**src/rtl/kb_debounce_repeat.sv**
```systemverilog
// Multi-channel key debouncer: synchroniser, shared sample tick, per-channel
// stability filter and typematic auto-repeat with pressed/released/repeat pulses.
module kb_debounce_repeat #(
  parameter int               WIDTH        = 8,
  parameter int               TICK_DIV     = 250000,
  parameter int               STABLE_TICKS = 4,
  parameter int               REPEAT_DELAY = 100,
  parameter int               REPEAT_RATE  = 20,
  parameter logic [WIDTH-1:0] REPEAT_EN    = {WIDTH{1'b1}},
  parameter int               SYNC_STAGES  = 2
) (
  input  logic             clk,
  input  logic             rst_n,
  input  logic [WIDTH-1:0] raw,
  output logic [WIDTH-1:0] level,
  output logic [WIDTH-1:0] pressed,
  output logic [WIDTH-1:0] released,
  output logic [WIDTH-1:0] repeat_p,
  output logic             any_active
);

  localparam int TW   = (TICK_DIV > 1) ? $clog2(TICK_DIV) : 1;
  localparam int SW   = (STABLE_TICKS > 1) ? $clog2(STABLE_TICKS) : 1;
  localparam int RMAX = (REPEAT_DELAY > REPEAT_RATE) ? REPEAT_DELAY : REPEAT_RATE;
  localparam int RW   = (RMAX > 1) ? $clog2(RMAX) : 1;

  localparam logic [TW-1:0] TICK_LAST = TW'(TICK_DIV - 1);
  localparam logic [SW-1:0] STAB_LAST = SW'(STABLE_TICKS - 1);
  // One extra bit so the incremented count can equal the full period
  // even when it is a power of two.
  localparam logic [RW:0]   DELAY_END = (RW + 1)'(REPEAT_DELAY);
  localparam logic [RW:0]   RATE_END  = (RW + 1)'(REPEAT_RATE);

  localparam logic [1:0] IDLE   = 2'd0;
  localparam logic [1:0] DELAY  = 2'd1;
  localparam logic [1:0] REPEAT = 2'd2;

  logic [WIDTH-1:0] sync_stage [SYNC_STAGES];
  logic [WIDTH-1:0] sync;
  logic [TW-1:0]    tick_cnt;
  logic             tick;

  always_ff @(posedge clk or negedge rst_n) begin
    if (!rst_n) begin
      for (int s = 0; s < SYNC_STAGES; s++) begin
        sync_stage[s] <= '0;
      end
    end else begin
      sync_stage[0] <= raw;
      for (int s = 1; s < SYNC_STAGES; s++) begin
        sync_stage[s] <= sync_stage[s-1];
      end
    end
  end

  assign sync = sync_stage[SYNC_STAGES-1];
  assign tick = (tick_cnt == TICK_LAST);

  always_ff @(posedge clk or negedge rst_n) begin
    if (!rst_n) begin
      tick_cnt <= '0;
    end else if (tick) begin
      tick_cnt <= '0;
    end else begin
      tick_cnt <= tick_cnt + TW'(1);
    end
  end

  genvar gi;
  generate
    for (gi = 0; gi < WIDTH; gi++) begin : g_ch
      logic [SW-1:0] stab_cnt;
      logic [RW-1:0] rep_cnt;
      logic [RW:0]   rep_inc;
      logic [1:0]    state;
      logic          level_q;
      logic          pressed_q;
      logic          released_q;
      logic          repeat_q;
      logic          differ;
      logic          accept;
      logic          accept_press;
      logic          accept_release;

      assign differ         = sync[gi] ^ level_q;
      assign accept         = tick & differ & (stab_cnt == STAB_LAST);
      assign accept_press   = accept & sync[gi];
      assign accept_release = accept & ~sync[gi];
      assign rep_inc        = {1'b0, rep_cnt} + (RW + 1)'(1);

      // Any tick that agrees with the current level restarts the count,
      // so only an unbroken run of disagreeing ticks flips the level.
      always_ff @(posedge clk or negedge rst_n) begin
        if (!rst_n) begin
          stab_cnt   <= '0;
          level_q    <= 1'b0;
          pressed_q  <= 1'b0;
          released_q <= 1'b0;
        end else begin
          pressed_q  <= 1'b0;
          released_q <= 1'b0;
          if (tick) begin
            if (!differ) begin
              stab_cnt <= '0;
            end else if (stab_cnt == STAB_LAST) begin
              stab_cnt   <= '0;
              level_q    <= sync[gi];
              pressed_q  <= sync[gi];
              released_q <= ~sync[gi];
            end else begin
              stab_cnt <= stab_cnt + SW'(1);
            end
          end
        end
      end

      // The release tick itself never advances the repeat counter.
      always_ff @(posedge clk or negedge rst_n) begin
        if (!rst_n) begin
          state    <= IDLE;
          rep_cnt  <= '0;
          repeat_q <= 1'b0;
        end else begin
          repeat_q <= 1'b0;
          case (state)
            IDLE: begin
              if (accept_press && REPEAT_EN[gi]) begin
                state   <= DELAY;
                rep_cnt <= '0;
              end
            end
            DELAY: begin
              if (accept_release) begin
                state   <= IDLE;
                rep_cnt <= '0;
              end else if (tick) begin
                if (rep_inc == DELAY_END) begin
                  repeat_q <= 1'b1;
                  state    <= REPEAT;
                  rep_cnt  <= '0;
                end else begin
                  rep_cnt <= rep_inc[RW-1:0];
                end
              end
            end
            REPEAT: begin
              if (accept_release) begin
                state   <= IDLE;
                rep_cnt <= '0;
              end else if (tick) begin
                if (rep_inc == RATE_END) begin
                  repeat_q <= 1'b1;
                  rep_cnt  <= '0;
                end else begin
                  rep_cnt <= rep_inc[RW-1:0];
                end
              end
            end
            default: begin
              state   <= IDLE;
              rep_cnt <= '0;
            end
          endcase
        end
      end

      assign level[gi]    = level_q;
      assign pressed[gi]  = pressed_q;
      assign released[gi] = released_q;
      assign repeat_p[gi] = repeat_q;
    end
  endgenerate

  always_ff @(posedge clk or negedge rst_n) begin
    if (!rst_n) begin
      any_active <= 1'b0;
    end else begin
      any_active <= |level;
    end
  end

endmodule

```
**config.mk**
```make
export PLATFORM = ihp-sg13g2
export DESIGN_NAME = kb_debounce_repeat
export DESIGN_NICKNAME = d
export VERILOG_FILES = /design/src/rtl/kb_debounce_repeat.sv
export SDC_FILE = /design/constraint.sdc
export NUM_CORES = 1
export LEC_CHECK = 0
export BUFFER_PORTS_ARGS = -buffer_cell sg13g2_buf_4
export CORE_ASPECT_RATIO = 0.5
export CORE_UTILIZATION = 37
export DETAILED_ROUTE_END_ITERATION = 16
export HOLD_SLACK_MARGIN = 0.1
export PLACE_DENSITY = 0.51
export SLEW_MARGIN = 20
export SYNTH_ARGS = -nofsm -noshare
export SYNTH_HDL_FRONTEND = slang
export SYNTH_SLANG_ARGS = --single-unit
```
**constraint.sdc**
```tcl
create_clock -name clk -period 2 [get_ports clk]
set_clock_uncertainty 0.1 [all_clocks]
set_input_delay 0.2 -clock clk [delete_from_list [all_inputs] [get_ports clk]]
set_output_delay 0.2 -clock clk [all_outputs]
set_load 0.1 [all_outputs]
```
## After elaboration in Yosys (flattened, before gate mapping)

Cells that the tools add are included.

| cells by class | value |
|---|---|
| bitwise logic cells | 48 |
| reduce and logical (&&, ||, !) cells | 33 |
| add/sub/neg operators | 17 |
| muxes and demuxes | 233 |
| eq/ne operators | 81 |

Operators by type and width:

| operator | number |
|---|---|
| 7-bit two-way mux | 56 |
| 7-bit one-hot mux with 3 select lines | 8 |
| 2-bit two-way mux | 56 |
| 1-bit two-way mux | 96 |
| 3-bit != test, second input constant | 24 |
| 7-bit by 1-bit adder with 8-bit output, second input constant | 8 |
| 8-bit by 5-bit == test with 1-bit output, second input constant | 8 |
| 8-bit by 7-bit == test with 1-bit output, second input constant | 8 |
| 2-bit one-hot mux with 3 select lines | 8 |
| 3-bit AND reduction | 16 |
| 1-bit bitwise AND | 32 |
| 2-bit == test, second input constant | 16 |
| 2-bit != test, second input constant | 16 |
| 4-bit AND reduction | 8 |
| 18-bit by 1-bit adder with 18-bit output, second input constant | 1 |
| 18-bit == test, second input constant | 1 |
| 18-bit two-way mux | 1 |
| 2-bit by 1-bit adder with 2-bit output, second input constant | 8 |
| 2-bit by 1-bit == test with 1-bit output, second input constant | 8 |
| 2-bit zero test | 8 |
| 1-bit one-hot mux with 2 select lines | 8 |
| 1-bit inverter | 8 |
| 8-bit OR reduction | 1 |
| 1-bit XOR | 8 |

| storage, ports and cells | value |
|---|---|
| logic and storage cells | 472 |
| output and inout port bits | 33 |
| register bits after elaboration | 155 |
| bits of input ports | 10 |

## Logic depth before layout (Yosys ltp)

Gate-level depths: netlist of the first run.

| depth | value |
|---|---|
| word-level depth | 6 |
| mapped depth | 11 |

## Least setup slack after synthesis of the first run

Ideal clock, no wire load.

| path | value |
|---|---|
| path type | reg-to-reg |
| start point | register tick_cnt[0] |
| end point | register g_ch[4].rep_cnt[5] |
| clock period less this slack | 1.469 ns |
| arrival time | 1.240 ns |
| cell stages (with the launch flop) | 12 |
| buffers on the path | 5 |
| required time | 1.771 ns |
| slack | 0.531 ns |
| cells stage by stage | dfrbpq_1 buf_8 nand4_1 buf_4 nor2_2 buf_8 buf_4 nand4_1 a22oi_1 buf_4 nand4_1 o21ai_1 |

| on the way | value |
|---|---|
| cells in the longest elaborated chain, start to end | 6 |
| elaborated cells between the ends (all ways) | 12 |
| those cells by class | eq/ne (4); mux (3); bitwise (4); reduce/logical (1) |

Ends and longest elaborated chain:

| what | line | RTL |
|---|---|---|
| from (decl) | 40 | `logic [TW-1:0] tick_cnt;` |
| from (signal assigned) | 65 | `tick_cnt <= tick_cnt + TW'(1);` |
| 18-bit == test * | 57 | `assign tick = (tick_cnt == TICK_LAST);` |
| 1-bit bitwise AND (2 in a row) | 86 | `assign accept = tick & differ & (stab_cnt == STAB_LAST);` |
| 1-bit bitwise AND (on tied branches) | 88, 87 |  |
| 3-bit != test (no line), or another cell as far along | - |  |
| 3-bit AND reduction (no line) or 7-bit one-hot mux with 3 select lines (tied branches) | - |  |
| to (signal assigned) | 142 | `rep_cnt <= rep_inc[RW-1:0];` |
| to (signal assigned) | 155 | `rep_cnt <= rep_inc[RW-1:0];` |
| to (decl) | 73 | `logic [RW-1:0] rep_cnt;` |

Mark *: on every way between the ends. The rest lies on a longest branch, timed or not.
A chain may end at the register's enable or synchronous reset.

## Worst setup path after layout of the first run

| path | value |
|---|---|
| start point | register tick_cnt[14] |
| end point | register g_ch[5].rep_cnt[2] |

| on the way | value |
|---|---|
| cells in the longest elaborated chain, start to end | 6 |
| elaborated cells between the ends (all ways) | 12 |
| those cells by class | eq/ne (4); mux (3); bitwise (4); reduce/logical (1) |

Ends and longest elaborated chain:

| what | line |
|---|---|
| 18-bit == test * | 57 |
| 1-bit bitwise AND (2 in a row) | 86 |
| 1-bit bitwise AND (on tied branches) | 88, 87 |
| 3-bit != test (no line), or another cell as far along | - |
| 3-bit AND reduction (no line) or 7-bit one-hot mux with 3 select lines (tied branches) | - |
| to (signal assigned) | 142 |
| to (signal assigned) | 155 |
| to (decl) | 73 |

Marks and branches as above.

==> results of run 1 <==
-- metal layers --
layer	routed length, um	up-vias
Metal1	-	3862
Metal2	15200	3246
Metal3	13100	99
Metal4	438	0
Metal5	0	-
-- layout make-up --
cell class                 count  share of cell area
clock inverter                 5             0.00146
inverter                      64              0.0187
multi-input combinational    724               0.370
sequential                   155               0.408
clock buffer                  49               0.120
timing repair buffer         145              0.0821
-- cell usage after synthesis (4+ instances only) --
library cell	n
nor2_1	75
nand3b_1	18
nand4_1	29
and2_1	17
xor2_1	5
o21ai_1	101
a221oi_1	4
nand3_1	76
mux2_1	9
buf_2	12
nor4_1	27
xnor2_1	17
or3_1	10
or2_1	5
inv_1	64
and4_1	8
a21o_1	26
buf_4	7
dfrbpq_1	155
a22oi_1	28
a21oi_1	22
buf_1	81
nor3_1	40
nand2b_1	76
nor2b_1	14
nand2_1	111
-- critical path: cells and delay by family, from the launching register on --
kind                   cells  cell delay, ns
AND/OR/NAND/NOR            5            0.65
AO/OA/AOI/OAI              1            0.13
flip-flops                 1            0.22
buffers and inverters      4            0.61
-- power breakdown --
part	switching, mW	internal (mW)
Clock	1.28	3.55
Combinational	0.0528	0.0369
Sequential	0.00752	4.20
Total	1.34	7.79
-- stage by stage --
stage / utilization / setup slack, ns
final: 0.446 / 0.173
after global routing: 0.446 / 0.0187
after CTS: 0.446 / 0.178
after detailed placement: 0.386 / 0.193
after global placement: 0.386 / 0.240
after floorplan: - / 0.531
-- cell families (layout without fill, tap and decap cells) --
| family | count (synthesis) | after routing | synth area share |
|---|---|---|---|
| AO/OA/AOI/OAI | 181 | 181 | 0.115 |
| XOR/XNOR | 22 | 22 | 0.0204 |
| buffers and inverters | 166 | 263 | 0.0762 |
| flip-flops | 155 | 155 | 0.485 |
| multiplexers | 9 | 9 | 0.0104 |
| AND/OR/NAND/NOR | 512 | 512 | 0.293 |
-- repair_timing --
| item | in CTS | in global routing |
|---|---|---|
| endpoints found under the hold margin | 15 | 0 |
| setup buffers | 0 | 0 |
| hold buffers | 15 | 0 |
| resized for setup | 0 | 0 |
| endpoints found under the setup margin | 0 | 0 |
-- registers in the layout, summed over array words and instances, names as in the netlist --
signal / cells
any_active: 1
g_ch.level_q: 8
g_ch.pressed_q: 8
g_ch.released_q: 8
g_ch.rep_cnt: 56
g_ch.repeat_q: 8
g_ch.stab_cnt: 16
g_ch.state: 16
sync: 8
sync_stage: 8
tick_cnt: 18
-- cell usage in the layout (no fill, tap or decap), types with 4 or more instances in the layout --
cell type	synthesis	final
a21o_1	26	26
a21oi_1	22	22
a221oi_1	4	4
a22oi_1	28	28
and2_1	17	17
and4_1	8	8
buf_1	81	72
buf_16	0	49
buf_2	12	15
buf_4	7	43
dfrbpq_1	155	155
dlygate4sd3_1	0	15
inv_1	64	69
mux2_1	9	9
nand2_1	111	111
nand2b_1	76	76
nand3_1	76	76
nand3b_1	18	18
nand4_1	29	29
nor2_1	75	75
nor2b_1	14	14
nor3_1	40	40
nor4_1	27	27
o21ai_1	101	101
or2_1	5	5
or3_1	10	10
xnor2_1	17	17
xor2_1	5	5
-- worst paths after layout --
check                                           to  slack [ns]
worst max-delay path            g_ch[5].rep_cnt[2]        0.17
worst min-delay path                       sync[3]        0.10
worst max register to register  g_ch[5].rep_cnt[2]        0.17
worst min register to register             sync[3]        0.10
max in group asynchronous         g_ch[7].state[0]        1.24
min in group asynchronous       g_ch[6].rep_cnt[4]        0.19
==> results.toml, run 1 <==
[clock_tree]
clkLatencyLatePin_ns = 0.29
tritoncts = "done"
cts-htree-levels = 5
cts_buffer_count = 49
clk_pin_slew_worst_setup_hold_paths_ns = 0.02
clk_path_buf_depth = 3
cts_root_buffer = "buf_16"
clkSinkCount = 155

[synth]
synthDominantAreaCellType = "dfrbpq_1"
synthesized_nets = 1055
synth.ff_latch_count = 155
synth-warning-count = 1
synth.top_cell.area_share = 0.485
avgSynthCellArea_um2 = 15.0
postSynthCellCount = 1045
ys_dominant_reg_cell = "dfrbpq_1"
sequential_cell_area_fraction_in_the_yosys_report = 0.485
ys_types = 31
largest_cells_by_area_after_synthesis = "dfrbpq_1, o21ai_1, nand2_1, nand2b_1, nand3_1"
synthesis.area_um2 = 15700

[min_path]
hold_start = "sync_stage[11]"
holdPathStages = 0
timing.hold.worst.class = "reg2reg"

[floorplan]
die-height_um = 181
core-area_um2 = 41700
fp.dieArea_um2 = 58800
initial_utilization = 0.376
floorplan.die.width_um = 326
rows = 38
tap-cell-count = 0
top_level_ports = 43

[status]
outcome = "finished with violations"
failed_checks = "max-fanout violations"

[detailed_routing]
via_per_inst = 6.31
route.detailed.drc = 0
number_of_search_and_repair_iterations_in_the_first_detailed_routing_pass = 4
detailroute.via_count = 7207
wl_per_cell_um = 25.2
drtAntennaViolNets = 0
drt-total-wl_um = 28800
drt-initial-drc-count = 261

[critical_path]
critPathArrivalTime_ns = 1.89
crit_path_cell_trace = "nand3_1 > nor4_1 > buf_2 > buf_2 > nand4_1 > a22oi_1 > buf_2 > buf_2 > nand2b_1 > nand3_1"
timing.critical_path.mode_cell = "buf_2"
crit_path_max_incr_delay_ns = 0.22
worst_path_max_delay_cell = "dfrbpq_1"
criticalPathCategory = "reg2reg"
critical_path.max_fanout = 8
cp-start-kind = "register"
crit_path_end_kind = "register"
critPathRequiredTime_ns = 2.06
r2r.worst_path.cells = 10
reg2reg_from = "tick_cnt[14]"
critPathLaunch = "tick_cnt[14]"

[sta]
setup_viol_count_final = 0
post-route-min-period_ns = 1.83
final-max-slew-violation-count = 0
post_route_clock_period_utilization = 0.913
hold_violations = 0
fanout_violations = 1
final.setup.tns_ns = 0
hold_slack_ns = 0.105
fmax_mhz = 547
rsz0062_at_grt = "no"
max_slew_margin = 0.801
transition_time_of_the_tightest_slew_check_pin_ns = 0.499

[place]
port-buffer-count = 42
place_inst = 1073
routability_driven_placement_congestion_ratio = 0.443
placement.cell_area_um2 = 16100
dp_hpwl_um = 21200

[power_and_ir_drop]
ir_drop_uv = 12600
power.density_nw_per_um2 = 491
finalPower_mw = 9.13
leakage_nw = 1570

[grt]
global_route.peak_usage_layer = "Metal2"
grt_util_all_layers = 0.0656
grt_util_metal2 = 0.158
grt_overflow_total = 0
via_count_of_the_first_global_routing_pass = 7423
grt_max_degree = 17
grt_antenna_before_repair = 0
use_metal3 = 0.109
grt_util_metal4 = 0
first_pass_grt_wire_length_um = 47000

[cells_and_area]
antennaDiodeCount = 0
regArea_um2 = 7590
final_cells = 1142
fill_cells = 2463
final_standard_cell_area_without_fillers_um2 = 18600
final_net_count = 1149
fraction_of_layout_cells_with_a_size_suffix_above_1 = 0.0954
layout-area-overhead-vs-synth_pct = 18.7
multi_input_comb_area_um2 = 6880

[run]
drv_cap = 0
(Power assumes the default switching activity.)
==> inputs of run 2 (changes only) <==
Settings changed: CORE_ASPECT_RATIO 0.5 to unset, CORE_UTILIZATION 37 to 61, PLACE_DENSITY 0.51 to 0.79.
==> run 2 against run 1 <==
The flow still finishes with violations (max-fanout violations). First-iteration DRC count increased by 54%. Flip-flop and latch count unchanged. Sequential power about the same. Sequential share of layout area increased by 1.7 points. Worst setup slack improved by 0.018 ns. Critical path type unchanged. Largest cell class unchanged. Highest routed layer unchanged.
==> results.toml, run 2 (synthesized netlist as in run 1, its figures left out) <==
[sta]
final-max-slew-violation-count = 0
fmax_mhz = 553
transition_time_of_the_tightest_slew_check_pin_ns = 0.384
post_route_clock_period_utilization = 0.904
hold_violations = 0
final.setup.tns_ns = 0
post-route-min-period_ns = 1.81
setup_viol_count_final = 0
max_slew_margin = 0.847
fanout_violations = 1
rsz0062_at_grt = "no"

[cells_and_area]
final_net_count = 1144
multi_input_comb_area_um2 = 6900
antennaDiodeCount = 0
biggestRegsByFlops = "g_ch.rep_cnt x56, tick_cnt x18"
layout-area-overhead-vs-synth_pct = 13.9
regArea_um2 = 7590
fraction_of_layout_cells_with_a_size_suffix_above_1 = 0.0888
final_common_cell = "dfrbpq_1"
max_flop_register = "g_ch.rep_cnt"
fill_cells = 1162
final_standard_cell_area_without_fillers_um2 = 17900
most-common-layout-cells = "dfrbpq_1, nand2_1, o21ai_1"
number_of_flip_flops_in_the_largest_register = 56

[critical_path]
critical_path.max_fanout = 7
cp_top_family = "simple AND/OR/NAND/NOR gates"
cp-start-kind = "register"
critical_path_depth = 8
crit_path_cell_trace = "nand2b_1 > nor4_2 > buf_1 > nand4_1 > a22oi_1 > buf_1 > nand2b_1 > nand3_1"
r2r_setup_slack_ns = 0.19
reg2reg_from = "tick_cnt[6]"
worstReg2RegEnd = "g_ch[2].rep_cnt[2]"
r2r.worst_path.cells = 8
critPathArrivalTime_ns = 1.96
criticalPathCategory = "reg2reg"
crit_path_max_incr_delay_ns = 0.26
critPathLaunch = "tick_cnt[6]"
critPathRequiredTime_ns = 2.15
worst_path_max_delay_cell = "nor4_2"
crit_path_end_kind = "register"
endpoint = "g_ch[2].rep_cnt[2]"
critical_path_buf_inv_count = 2

[grt]
via_count_of_the_first_global_routing_pass = 7317
first_pass_grt_wire_length_um = 43800
grt_util_all_layers = 0.0940
grt_overflow_total = 0
grt_antenna_before_repair = 0
grt_max_degree = 17

[clock_tree]
clkSinkCount = 155
clk_pin_slew_worst_setup_hold_paths_ns = 0.03
clkLatencyLatePin_ns = 0.37
cts_root_buffer = "buf_8"
clk_path_buf_depth = 3
cts.repair_timing.setup_buffer_count = 0
tritoncts = "done"
cts_buffer_count = 49
cts-htree-levels = 5

[detailed_routing]
route.detailed.drc = 0
detailroute.via_count = 7419
metal3WireLength_um = 11500
detailroute.wirelength.metal4_um = 816
via_per_inst = 6.53
drtAntennaViolNets = 0
drt-total-wl_um = 26400
metal2Wirelength_um = 14000
wl_per_cell_um = 23.2
drt-initial-drc-count = 402
number_of_search_and_repair_iterations_in_the_first_detailed_routing_pass = 5

[floorplan]
tap-cell-count = 0
die-height_um = 195
top_level_ports = 43
initial_utilization = 0.617
floorplan.die.width_um = 195
rows = 42
core-area_um2 = 25400
fp.dieArea_um2 = 38100

[power_and_ir_drop]
leakage_nw = 585
ir_drop_uv = 5520
power.density_nw_per_um2 = 432

[min_path]
timing.hold.worst.class = "reg2reg"

[place]
dp_hpwl_um = 19200
placement.cell_area_um2 = 16000
port-buffer-count = 42
routability_driven_placement_congestion_ratio = 0.485

[status]
failed_checks = "max-fanout violations"
outcome = "finished with violations"

[run]
drv_cap = 0
## run 2: cell type report
class	count	area share
multi-input combinational	724	0.387
inverter	64	0.0195
timing repair buffer	140	0.0827
clock buffer	49	0.0843
clock inverter	5	0.00152
sequential	155	0.425
## run 2: per-layer routing
metal,track usage,up-vias,part of all wire
Metal4,0.000348,0,0.031
Metal5,0,-,0
Metal1,-,3863,-
Metal3,0.146,173,0.44
Metal2,0.240,3383,0.53
## run 2: worst min-delay path by stage
stage | start | to | slack (ns) | cells past startpoint
finish | sync_stage[8] | sync[0] | 0.11 | 0
global route | sync_stage[8] | sync[0] | 0.13 | 0
CTS | sync_stage[8] | sync[0] | 0.12 | 0
detailed placement | sync_stage[11] | sync[3] | 0.08 | 0
global placement | sync_stage[9] | sync[1] | 0.08 | 0
floorplan | sync_stage[8] | sync[0] | 0.08 | 0
## run 2: power by group
group          internal (mW)  switching (mW)
logic                 0.0370          0.0509
registers               4.19         0.00836
clock network           2.38            1.03
## run 2: through the flow
stage | utilization | cells | hold slack [ns] | total power, mW | setup slack [ns]
2_1_floorplan | - | 1045 | 0.0836 | 4.24 | 0.531
3_3_place_gp | 0.632 | 1067 | 0.0841 | 4.30 | 0.193
3_5_place_dp | 0.632 | 1067 | 0.0842 | 4.30 | 0.0860
4_1_cts | 0.703 | 1137 | 0.123 | 7.75 | 0.0940
5_1_grt | 0.703 | 1137 | 0.130 | 7.90 | 0.0370
6_report | 0.703 | 1137 | 0.111 | 7.70 | 0.191
## run 2: repair_timing
action	in CTS	in global routing
setup endpoints to repair	0	55
gates resized for setup	0	2
hold buffers	16	0
endpoints found under the hold margin	23	0
==> inputs of run 3 (changes only) <==
Settings changed: BUFFER_PORTS_ARGS -buffer_cell sg13g2_buf_4 to unset, CORE_UTILIZATION 61 to 62, DONT_BUFFER_PORTS set to 1, GPL_TIMING_DRIVEN set to 0, PLACE_DENSITY 0.79 to 0.78, SKIP_CTS_REPAIR_TIMING set to 1.
==> run 3 against run 2 <==
Largest power group unchanged. Critical path type unchanged. Combinational power is 11% lower. Register-to-register slack worse by 0.11 ns. The flow still finishes with violations (max-fanout violations). Sequential power hardly changed. Count of clock-buffer cells in the layout stayed put. Clock power grew 1%. Worst setup slack got worse by 0.11 ns. Critical path depth is 5 higher.
==> results.toml, run 3 (synthesized netlist as in run 1, its figures left out) <==
[cells_and_area]
multi_input_comb_area_um2 = 6930
number_of_flip_flops_in_the_largest_register = 56
final_common_cell = "dfrbpq_1"
most-common-layout-cells = "dfrbpq_1, nand2_1, o21ai_1"
fill_cells = 1044
antennaDiodeCount = 0
fraction_of_layout_cells_with_a_size_suffix_above_1 = 0.0959
layout-area-overhead-vs-synth_pct = 16.1
final_net_count = 1164
regArea_um2 = 7600
max_flop_register = "g_ch.rep_cnt"
biggestRegsByFlops = "g_ch.rep_cnt x56, tick_cnt x18"

[sta]
post_route_clock_period_utilization = 0.961
post-route-min-period_ns = 1.92
fmax_mhz = 520
max_slew_margin = 0.822
hold_violations = 0
fanout_violations = 3
final-max-slew-violation-count = 0
setup_viol_count_final = 0
transition_time_of_the_tightest_slew_check_pin_ns = 0.446
hold_slack_ns = 0.0923
final.setup.tns_ns = 0

[place]
routability_driven_placement_congestion_ratio = 0.470
port-buffer-count = 0
dp_hpwl_um = 19500

[power_and_ir_drop]
leakage_nw = 529
ir_drop_uv = 9890
finalPower_mw = 7.73
power.density_nw_per_um2 = 425

[critical_path]
critical_path.max_fanout = 8
cp-start-kind = "register"
worstReg2RegEnd = "g_ch[1].level_q"
critPathRequiredTime_ns = 2.15
r2r.worst_path.cells = 13
reg2reg_from = "tick_cnt[0]"
criticalPathCategory = "reg2reg"
r2r_setup_slack_ns = 0.08
crit_path_end_kind = "register"
critPathArrivalTime_ns = 2.07

[clock_tree]
clkLatencyLatePin_ns = 0.37
cts_buffer_count = 49
clk_pin_slew_worst_setup_hold_paths_ns = 0.03
cts_root_buffer = "buf_8"
clk_path_buf_depth = 3
clkSinkCount = 155
tritoncts = "done"
cts-htree-levels = 5

[floorplan]
die-height_um = 194
fp.dieArea_um2 = 37600
initial_utilization = 0.638
rows = 41
core-area_um2 = 24500
tap-cell-count = 0
top_level_ports = 43
floorplan.die.width_um = 194

[grt]
grt_max_degree = 156
grt_overflow_total = 0
grt_util_all_layers = 0.102
via_count_of_the_first_global_routing_pass = 7139
grt_antenna_before_repair = 0
first_pass_grt_wire_length_um = 44900

[status]
failed_checks = "max-fanout violations"
outcome = "finished with violations"

[min_path]
holdPathStages = 0
hold_ep = "sync[5]"
timing.hold.worst.class = "reg2reg"
hold_start = "sync_stage[13]"

[detailed_routing]
wl_per_cell_um = 25.3
drtAntennaViolNets = 0
via_per_inst = 6.56
detailroute.via_count = 7588
drt-initial-drc-count = 436
drt-total-wl_um = 29300
route.detailed.drc = 0
number_of_search_and_repair_iterations_in_the_first_detailed_routing_pass = 5
detailroute.wirelength.metal4_um = 1040
metal2Wirelength_um = 15200
metal3WireLength_um = 13000

[run]
drv_cap = 0
## run 3: routing by layer
layer / vias to the layer above / track usage / part of all wire
Metal3: 222 / 0.168 / 0.44
Metal2: 3479 / 0.249 / 0.52
Metal5: - / 0 / 0.00020
Metal4: 2 / 0.000356 / 0.035
Metal1: 3885 / - / -
## run 3: cell type report
type | instances | share of cell area
Buffer | 102 | 0.0481
Sequential cell | 155 | 0.418
Clock buffer | 49 | 0.0827
Inverter | 64 | 0.0192
Clock inverter | 5 | 0.00150
Multi-Input combinational cell | 724 | 0.381
Timing Repair Buffer | 58 | 0.0497
## run 3: report_power, final
group          switching, mW  internal (mW)
sequential           0.00811           4.19
combinational         0.0474         0.0307
clock                   1.07           2.38
total                   1.13           6.60
## run 3: worst max path at each step
stage,from,to,slack (ns),cells past startpoint
final,tick_cnt[0],g_ch[1].level_q,0.08,13
after global routing,tick_cnt[0],g_ch[3].rep_cnt[3],-0.006,15
after CTS,tick_cnt[1],g_ch[4].repeat_q,-0.66,13
after detailed placement,tick_cnt[1],g_ch[4].rep_cnt[5],-0.63,14
after global placement,tick_cnt[0],g_ch[5].rep_cnt[5],0.21,10
after floorplan,tick_cnt[0],g_ch[4].rep_cnt[5],0.53,11
## run 3: worst max-delay path, cell delays in order, from the launching register on
cell	delay, ns
dfrbpq_1	0.18
buf_8	0.08
nand4_1	0.13
buf_4	0.13
buf_16	0.08
nor2_2	0.08
nand4_1	0.11
buf_2	0.12
buf_4	0.10
buf_8	0.10
buf_1	0.13
buf_2	0.17
nor2_1	0.10
mux2_1	0.18
## run 3: through the flow
step,cell area (um2),util,cells,worst slack (ns)
global route,18200,0.741,1157,-0.00607
CTS,17400,0.709,1129,-0.661
global placement,15700,0.638,1045,0.209
finish,18200,0.741,1157,0.0777
floorplan,15700,-,1045,0.531
detailed placement,15900,0.647,1075,-0.634
